<file path="src/rtl/mult_pkg.sv">
// Shared defaults and the width-generic multiply evaluated ahead of the
// first pipeline register.
package mult_pkg;

   localparam int unsigned DEFAULT_WIDTH_A = 8;
   localparam int unsigned DEFAULT_WIDTH_B = 8;
   localparam int unsigned DEFAULT_STAGES  = 8;
   localparam int unsigned DEFAULT_TAG_W   = 4;

   // Widest operand the multiply helper handles.
   localparam int unsigned MAX_W    = 32;
   localparam int unsigned PROD_MAX = 2 * MAX_W;

   function automatic int unsigned prod_width(input int unsigned wa, input int unsigned wb);
      return wa + wb;
   endfunction

   // Operands sit zero-extended in the low wa/wb bits. Signed mode replicates the
   // operand sign bit upward; the low wa+wb bits of the modular product are exact.
   function automatic logic [PROD_MAX-1:0] mul_2sc_u(input logic [MAX_W-1:0] a,
                                                     input logic [MAX_W-1:0] b,
                                                     input int unsigned      wa,
                                                     input int unsigned      wb,
                                                     input logic             signed_mode);
      logic                sa;
      logic                sb;
      logic [PROD_MAX-1:0] ax;
      logic [PROD_MAX-1:0] bx;
      sa = signed_mode & (|(a & (MAX_W'(1) << (wa - 1))));
      sb = signed_mode & (|(b & (MAX_W'(1) << (wb - 1))));
      ax = {{MAX_W{1'b0}}, a} | (sa ? ({PROD_MAX{1'b1}} << wa) : '0);
      bx = {{MAX_W{1'b0}}, b} | (sb ? ({PROD_MAX{1'b1}} << wb) : '0);
      return ax * bx;
   endfunction

endpackage

</file>
<file path="src/rtl/mult_stall_pipe.sv">
// STAGES-deep chain of {valid, data} registers sharing one enable; the whole
// chain freezes together when advance is low.
module mult_stall_pipe #(
   parameter int unsigned STAGES = 8,
   parameter int unsigned DW     = 8
) (
   input  logic          clk,
   input  logic          reset,
   input  logic          advance,
   input  logic          in_valid,
   input  logic [DW-1:0] in_data,
   output logic          out_valid,
   output logic [DW-1:0] out_data
);

   logic [STAGES-1:0] valid_q;
   logic [DW-1:0]     data_q [STAGES];

   always_ff @(posedge clk) begin
      if (reset) begin
         valid_q <= '0;
         for (int i = 0; i < STAGES; i++) begin
            data_q[i] <= '0;
         end
      end else if (advance) begin
         valid_q[0] <= in_valid;
         data_q[0]  <= in_data;
         for (int i = 1; i < STAGES; i++) begin
            valid_q[i] <= valid_q[i-1];
            data_q[i]  <= data_q[i-1];
         end
      end
   end

   assign out_valid = valid_q[STAGES-1];
   assign out_data  = data_q[STAGES-1];

endmodule

</file>
<file path="src/rtl/mult_piped_2sc_stream.sv">
// Streaming signed/unsigned multiplier: product formed combinationally, then
// delayed through a stallable pipe together with its tag.
module mult_piped_2sc_stream
   import mult_pkg::*;
#(
   parameter int unsigned WIDTH_A = DEFAULT_WIDTH_A,
   parameter int unsigned WIDTH_B = DEFAULT_WIDTH_B,
   parameter int unsigned STAGES  = DEFAULT_STAGES,
   parameter int unsigned TAG_W   = DEFAULT_TAG_W
) (
   input  logic                       clk,
   input  logic                       reset,
   input  logic                       in_valid,
   output logic                       in_ready,
   input  logic [WIDTH_A-1:0]         in_a,
   input  logic [WIDTH_B-1:0]         in_b,
   input  logic                       in_signed,
   input  logic [TAG_W-1:0]           in_tag,
   output logic                       out_valid,
   input  logic                       out_ready,
   output logic [WIDTH_A+WIDTH_B-1:0] out_y,
   output logic [TAG_W-1:0]           out_tag
);

   localparam int unsigned PW = prod_width(WIDTH_A, WIDTH_B);
   localparam int unsigned DW = PW + TAG_W;

   logic          advance;
   logic [PW-1:0] prod;
   logic [DW-1:0] pipe_out;

   // Global stall: bubbles are not squeezed out, so latency stays fixed.
   assign advance  = ~out_valid | out_ready;
   assign in_ready = advance & ~reset;

   assign prod = PW'(mul_2sc_u(MAX_W'(in_a), MAX_W'(in_b), WIDTH_A, WIDTH_B, in_signed));

   mult_stall_pipe #(
      .STAGES (STAGES),
      .DW     (DW)
   ) u_pipe (
      .clk       (clk),
      .reset     (reset),
      .advance   (advance),
      .in_valid  (in_valid),
      .in_data   ({prod, in_tag}),
      .out_valid (out_valid),
      .out_data  (pipe_out)
   );

   assign out_y   = pipe_out[DW-1 -: PW];
   assign out_tag = pipe_out[TAG_W-1:0];

endmodule

</file>
<file path="config.mk">
export PLATFORM = ihp-sg13g2
export DESIGN_NAME = mult_piped_2sc_stream
export DESIGN_NICKNAME = d
export VERILOG_FILES = /design/src/rtl/mult_pkg.sv /design/src/rtl/mult_stall_pipe.sv /design/src/rtl/mult_piped_2sc_stream.sv
export SDC_FILE = /design/constraint.sdc
export NUM_CORES = 1
export LEC_CHECK = 0
export BUFFER_PORTS_ARGS = -buffer_cell sg13g2_buf_2
export CAP_MARGIN = 0
export CORE_MARGIN = 25
export CORE_UTILIZATION = 57
export DETAILED_ROUTE_END_ITERATION = 16
export GPL_ROUTABILITY_DRIVEN = 0
export GPL_TIMING_DRIVEN = 0
export HOLD_SLACK_MARGIN = 0.1
export PLACE_DENSITY = 0.89
export SLEW_MARGIN = 10
export SYNTH_ARGS = -nofsm -noshare
export SYNTH_HDL_FRONTEND = slang
export SYNTH_SLANG_ARGS = --single-unit
</file>
<file path="constraint.sdc">
create_clock -name clk -period 2.95 [get_ports clk]
set_clock_uncertainty 0.1 [all_clocks]
set_input_delay 0.4425 -clock clk [delete_from_list [all_inputs] [get_ports clk]]
set_output_delay 0.4425 -clock clk [all_outputs]
set_load 0.005 [all_outputs]
</file>
==> results by group, run 1 <==
Die
  • Initial core utilization: 57.8%
  • Chip height: 241 um
  • Die Span X: between 200 and 250 um
  • Cell Rows: 50
  • Full die area: 58100 um2
  • Well-Tap Cells: 0
  • I/O pin total: between 40 and 50
  • Core area: approximately 36000 um2

STA
  • Max-fanout violation count: 1
  • RSZ-0062 raised after global routing: yes
  • Post-route setup TNS: -1070 ps
  • Final setup vio count: 5
  • Final Hold Fails: 0
  • Worst slew margin: 87.4%
  • Pins over their slew limit: 0
  • Fin crit period: 3310 ps
  • Measured slew at the worst slew-check pin: roughly 320 ps
  • Fin crit share: 112%
  • Hold Slack: 166 ps
  • FMAX: about 0.30 GHz
  • PnR worst setup slack: -362 ps

Logic synthesis
  • Cells after Synth: approximately 1500
  • Most used flip-flop cell after synthesis: dfrbpq_1
  • Distinct cells, synth: 39
  • Leading area contributor after synthesis: dfrbpq_1
  • Flops & latches, synth: 168
  • Syn_area_per_cell: 14.2 um2
  • Top post-synthesis cells by count: 190 x a22oi_1, 186 x inv_1, 168 x dfrbpq_1
  • Synth top area share: 39.6%
  • Post-synthesis sequential area ratio: 39.6%
  • Most frequent cell after synthesis: a22oi_1
  • Yosys warnings: 1
  • Synth area leaders: dfrbpq_1 40%, a22oi_1 9.9%, xnor2_1 9.5%
  • Mapped Area: 20800 um2

Placed design
  • Detail Placement HPWL: ~35000 um
  • Port bufs: 35

Detailed routing
  • Drt via density: approximately 6.6
  • DRC viols: 0
  • DRT Metal2 WL: 26700 um
  • DRT Wirelength: ~54000 um
  • Metal4 wire length: roughly 9500 um
  • Wirelength per Cell: approximately 28 um
  • Pre-antenna DRT Iters: 6
  • Metal3 WL post-DR: ~17000 um
  • Drt initial violations: 1449
  • Antenna viol nets, final: 0
  • Routed via count: about 13000

Setup path
  • CP Max Fanout: 6
  • Critical Path Most Common Cell: o21ai_1
  • Critical path cell sequence: buf_16, buf_16, buf_16, buf_1, nand2_1, xnor2_1, xnor2_1, buf_2, a21o_2, nand2_1, o21ai_1, nand3_1, and4_1, nor4_2, xor2_1, o21ai_1, inv_1, nor3_2, a21oi_1, and3_2, o21ai_1, xnor2_1, o21ai_1
  • Critical Path RT: 3090 ps
  • Crit-path max cell delay: 230 ps
  • CP Buf/Inv Count: 6
  • Critical Path Sink Type: flop
  • CP delay by family, top: simple AND/OR/NAND/NOR gates
  • Critical path class: in -> reg
  • CP max-delay cell: o21ai_1
  • Worst Path Arrival: 3450 ps
  • CP startpoint kind: input pin

Clock tree
  • Clock buffer depth: 3
  • Clk pin slew, worst setup/hold paths: 30 ps
  • Clock root cell: buf_8
  • Worst skew pair latency: 370 ps
  • Num CTS Buffers: 49
  • CTS Sinks: 168
  • CTS tree: done
  • H-Tree Depth: 5

Layout
  • Area Overhead vs Synth: 28.3%
  • # diodes: 0
  • Share of layout cells above drive strength 1: 12.7%
  • Final layout net count: 1969

Power
  • Leak Pwr: a little over 800 nW
  • Sw Pwr: 2.04 mW
  • Power per Cell Area: 298 nW/um2
  • Clock share of power: 29.4%
  • Sw Share: 25.6%
  • Comb pwr share: between 20 and 30%
  • Flop pwr share: 42.3%
  • Int Pwr: 5.92 mW
  • Max rail drop VDD: 4780 uV

Global route
  • Initial antenna violation count: 0
  • Largest net degree at the start of global routing: 17
  • GRT Util Overall: 11.0%
  • First-pass GRT wire length: 76200 um
  • Vias in the first global route: 11300
  • Grt ovf: 0

Hold path
  • Worst min path class: in -> reg

Status
  • Status: complete, but fails checks
  • Failing checks: fanout limit, setup timing

Run
  • Maximum Capacitance Violations: 0
[path summary, 6_finish.rpt]
kind | start | endpoint | slack [ps] | cells past startpoint
hold reg to reg | u_pipe.data_q[0][6]$_SDFFCE_PN0P_ | u_pipe.data_q[0][6]$_SDFFCE_PN0P_ | 190 | 2
setup reg to reg | u_pipe.valid_q[7]$_SDFFE_PP0P_ | u_pipe.data_q[0][152]$_SDFFCE_PP0P_ | 990 | 9
hold / removal | in_valid | u_pipe.valid_q[0]$_SDFFE_PP0P_ | 170 | 3
setup / recovery | in_b[5] | u_pipe.data_q[0][19]$_SDFFCE_PN0P_ | -360 | 23
[cell usage in the layout, fill, tap and decap left out, drive strengths merged]
master and count:
or2 14, nand4 10, nand2 142, dfrbpq 168, and4 5, a221oi 20, a22oi 190, nor4 11
xnor2 136, a21o 20, nand3 25, xor2 37, nor2 89, mux4 1, tiehi 168, nand2b 25
nor3 23, and2 17, o21ai 93, nor2b 25, or4 1, buf 440, or3 7, a21oi 63
and3 8, mux2 11, dlygate4sd3 1, inv 195, nand3b 5
[flip-flops by register name, summed over array words and instances (netlist names)]
signal / count
u_pipe.valid_q: 8
u_pipe.data_q: 160
[cell type report]
type / instances / area (um2)
tie cells: 168 / 1220
flip-flops and latches: 168 / 8230
fillers: 1406 / 9330
clock buffers: 49 / 1500
inverters: 187 / 1030
multi-input cells: 978 / 10500
plain buffers: 126 / 1630
clock inverters: 8 / 43.5
repair buffers: 266 / 2570
[kinds of logic (layout without fill, tap and decap cells)]
group	after synthesis	count (layout)	share of synthesized area [%]
and+or+nand+nor	407	407	16.7
AOI/OAI and AO/OA	386	386	19.3
buffers and inverters	316	636	11.2
xor gates and xnor gates	173	173	12.1
DFF	168	168	39.6
muxes	12	12	1.14
other	1	168	0.0349
[metrics by stage]
stage	instances	area, um2	power, mW	utilization (%)	setup WS, ps
final	1950	26700	7.95	74.1	-362
after global routing	1950	26700	8.25	74.1	-542
after CTS	1898	25900	7.71	71.8	-186
after detailed placement	1743	22900	5.15	63.7	-1260
after global placement	1665	22400	5.03	62.1	-743
after floorplan	1630	22000	4.76	-	-126
[what timing repair did]
item	CTS	global route
endpoints found under the setup margin	7	5
pin swaps	77	82
gates resized for setup	105	72
endpoints found under the hold margin	1	0
setup buffers	99	55
hold buffers	1	0
[worst min-delay path, delay by kind of cell]
kind | cells | cell delay [ps]
AOI/OAI and AO/OA | 1 | 70
buffers and inverters | 2 | 90
[per-layer routing]
metal / GRT usage, % / part of all wire (%)
Metal3: 12.6 / 32
Metal4: 2.91 / 18
Metal2: 30.8 / 50
Metal5: 0 / 0.61
[power by group through the flow]
stage | logic [mW] | registers [mW] | clock network, mW
detailed placement | 1.76 | 3.39 | 0
finish | 2.25 | 3.37 | 2.34
global route | 2.42 | 3.37 | 2.45
CTS | 2.00 | 3.37 | 2.35
global placement | 1.65 | 3.38 | 0
floorplan | 1.40 | 3.36 | 0
No activity file was read; power rests on OpenSTA's default activity.
==> run 2, diff against run 1 <==
--- a/config.mk
+++ b/config.mk
@@ -7,6 +7,7 @@
 export LEC_CHECK = 0
 export BUFFER_PORTS_ARGS = -buffer_cell sg13g2_buf_2
 export CAP_MARGIN = 0
+export CORE_ASPECT_RATIO = 0.7
 export CORE_MARGIN = 25
 export CORE_UTILIZATION = 57
 export DETAILED_ROUTE_END_ITERATION = 16
@@ -14,6 +15,7 @@
 export GPL_TIMING_DRIVEN = 0
 export HOLD_SLACK_MARGIN = 0.1
 export PLACE_DENSITY = 0.89
+export REMOVE_ABC_BUFFERS = 1
 export SLEW_MARGIN = 10
 export SYNTH_ARGS = -nofsm -noshare
 export SYNTH_HDL_FRONTEND = slang
==> results by group, run 2 (synthesized netlist as in run 1, its figures left out) <==
Status
  • Status: complete, but fails checks (unchanged)
  • Failing checks: fanout limit, setup timing (unchanged)

Clock tree
  • CTS tree: done (unchanged)
  • CTS Sinks: 168 (unchanged)
  • Num CTS Buffers: 49 (unchanged)
  • Worst skew pair latency: 370 ps (about the same)
  • H-Tree Depth: 5 (unchanged)
  • Clk pin slew, worst setup/hold paths: 30 ps (about the same)
  • Clock buffer depth: 3 (unchanged)
  • Clock root cell: buf_8 (unchanged)

Detailed routing
  • Antenna viol nets, final: 0 (unchanged)
  • Drt initial violations: 1804 (was 1449)
  • DRC viols: 0 (unchanged)
  • Drt via density: 6.78 (was 6.59)
  • Pre-antenna DRT Iters: 6 (unchanged)
  • DRT Wirelength: 59100 um (was 53600 um)
  • Wirelength per Cell: 29.7 um (was 27.5 um)
  • Metal4 wire length: 12600 um (was 9540 um)
  • DRT Metal2 WL: 24900 um (was 26700 um)
  • Metal3 WL post-DR: 20900 um (was 17000 um)
  • Routed via count: 13500 (was 12900)

STA
  • Post-route setup TNS: -3280 ps (was -1070 ps)
  • Fin crit share: 122% (was 112%)
  • RSZ-0062 raised after global routing: yes (unchanged)
  • Pins over their slew limit: 0 (unchanged)
  • Fin crit period: 3590 ps (was 3310 ps)
  • FMAX: 0.279 GHz (was 0.302 GHz)
  • PnR worst setup slack: -640 ps (was -362 ps)
  • Max-fanout violation count: 1 (unchanged)
  • Measured slew at the worst slew-check pin: 410 ps (was 316 ps)
  • Final Hold Fails: 0 (unchanged)
  • Final setup vio count: 7 (was 5)
  • Worst slew margin: 83.6% (was 87.4%)

Placed design
  • Detail Placement HPWL: 29800 um (was 35000 um)
  • # placed instances: 1674 (was 1743)
  • Port bufs: 46 (was 35)
  • Placement Setup Slack: -1710 ps (was -1260 ps)

Layout
  • Final non-filler cell total: 1990 (was 1950)
  • Share of layout cells above drive strength 1: 14.4% (was 12.7%)
  • Reg with most FFs: u_pipe.data_q (unchanged)
  • Final layout net count: 2009 (was 1969)
  • Max reg flops: 160 (unchanged)
  • Most frequent cells in the layout: 281 x buf_1, 190 x inv_1, 190 x a22oi_1, 168 x dfrbpq_1, 168 x tiehi (was 257 x buf_1, 191 x inv_1, 190 x a22oi_1, 168 x dfrbpq_1, 168 x tiehi)
  • Most common cell after layout, fill and taps aside: buf_1 (unchanged)
  • Area Overhead vs Synth: 30.6% (was 28.3%)
  • Regs by FF count: u_pipe.data_q (160), u_pipe.valid_q (8) (unchanged)
  • # diodes: 0 (unchanged)

Global route
  • Grt ovf: 0 (unchanged)
  • First-pass GRT wire length: 74000 um (was 76200 um)
  • Vias in the first global route: 11500 (was 11300)
  • Initial antenna violation count: 0 (unchanged)
  • GRT Util Overall: 10.2% (was 11.0%)
  • Largest net degree at the start of global routing: 17 (unchanged)

Setup path
  • Setup crit start: in_a[5] (was in_b[5])
  • Reg2Reg Capture Point: u_pipe.data_q[0][88]$_SDFFCE_PN0P_ (was u_pipe.data_q[0][152]$_SDFFCE_PP0P_)
  • R2R cell count: 8 (was 9)
  • Worst Path Arrival: 3720 ps (was 3450 ps)
  • CP Max Fanout: 7 (was 6)
  • R2r setup slk: 1230 ps (was 990 ps)
  • CP startpoint kind: input pin (unchanged)
  • Reg2reg start: u_pipe.valid_q[7]$_SDFFE_PP0P_ (unchanged)
  • Critical Path Sink Type: flop (unchanged)
  • Critical Path RT: 3080 ps (was 3090 ps)
  • Crit path to: u_pipe.data_q[0][19]$_SDFFCE_PN0P_ (unchanged)
  • Critical path class: in -> reg (unchanged)

Die
  • Cell Rows: 41 (was 50)
  • Die Span X: 278 um (was 241 um)
  • Well-Tap Cells: 0 (unchanged)
  • I/O pin total: 47 (unchanged)
  • Core area: 35300 um2 (was 36000 um2)
  • Full die area: 58400 um2 (was 58100 um2)
  • Chip height: 210 um (was 241 um)
  • Initial core utilization: 59.0% (was 57.8%)

Hold path
  • Worst min path class: in -> reg (unchanged)

Power
  • Leak Pwr: 748 nW (was 817 nW)
  • Power per Cell Area: 310 nW/um2 (was 298 nW/um2)
  • Max rail drop VDD: 11300 uV (was 4780 uV)
  • Total power: 8.43 mW (was 7.95 mW)

Run
  • Maximum Capacitance Violations: 0 (unchanged)
-- run 2: changes by cell type in the layout (fill, tap and decap cells not counted), sizes merged --
cell,change
buf,+40
-- run 2: cell type report --
| class | instances | area, um2 |
|---|---|---|
| Sequential cell | 168 | 8230 |
| Fill cell | 1322 | 8080 |
| Multi-Input combinational cell | 978 | 10600 |
| Timing Repair Buffer | 432 | 4590 |
| Tie cell | 168 | 1220 |
| Clock inverter | 8 | 43.5 |
| Clock buffer | 49 | 1500 |
| Inverter | 187 | 1030 |
-- run 2: how the worst min path moves through the flow --
stage / startpoint / endpoint / slack [ps] / cells past startpoint
floorplan: u_pipe.data_q[0][4]$_SDFFCE_PN0P_ / u_pipe.data_q[0][4]$_SDFFCE_PN0P_ / 160 / 2
finish: in_tag[0] / u_pipe.data_q[0][0]$_SDFFCE_PN0P_ / 180 / 3
global route: in_tag[1] / u_pipe.data_q[0][1]$_SDFFCE_PN0P_ / 170 / 3
detailed placement: u_pipe.data_q[0][4]$_SDFFCE_PN0P_ / u_pipe.data_q[0][4]$_SDFFCE_PN0P_ / 180 / 2
CTS: in_tag[1] / u_pipe.data_q[0][1]$_SDFFCE_PN0P_ / 160 / 3
global placement: u_pipe.data_q[0][19]$_SDFFCE_PN0P_ / u_pipe.data_q[0][19]$_SDFFCE_PN0P_ / 170 / 2
-- run 2: report_power, final --
part | total (mW) | internal (mW) | switching [mW]
Combinational | 2.66 | 1.15 | 1.50
Clock | 2.41 | 1.62 | 0.796
Sequential | 3.36 | 3.30 | 0.0579
-- run 2: critical path: stages --
cell	delay, ps
buf_16	50
buf_16	70
buf_16	70
buf_1	70
nand4_1	240
o21ai_1	240
xnor2_1	220
xnor2_1	190
buf_1	140
o21ai_1	80
nand4_1	260
xnor2_1	140
buf_2	130
buf_1	80
nor3_1	40
a221oi_1	160
buf_1	140
inv_1	60
nor4_2	180
nor3_2	90
buf_8	90
a22oi_1	70
and3_2	160
o21ai_1	70
xnor2_1	130
o21ai_1	90
-- run 2: what timing repair did --
item	in CTS	in global routing
setup endpoints to repair	8	7
endpoints found under the hold margin	1	0
pin swaps	89	90
hold buffers	1	0
setup buffers	154	114
resized for setup	149	105
-- run 2: routing by layer --
| layer | up-vias | part of all wire [%] | GRT usage, % |
|---|---|---|---|
| Metal1 | 5934 | - | - |
| Metal2 | 5970 | 42 | 26.1 |
| Metal3 | 1459 | 35 | 14.8 |
| Metal4 | 134 | 21 | 1.25 |
| Metal5 | - | 1.0 | 0 |
-- run 2: stage by stage --
step	util, %	hold WS [ps]	area [um2]
CTS	72.3	157	25500
global placement	59.9	174	21100
global route	77.1	168	27200
detailed placement	62.5	182	22100
finish	77.1	176	27200
floorplan	-	161	20700
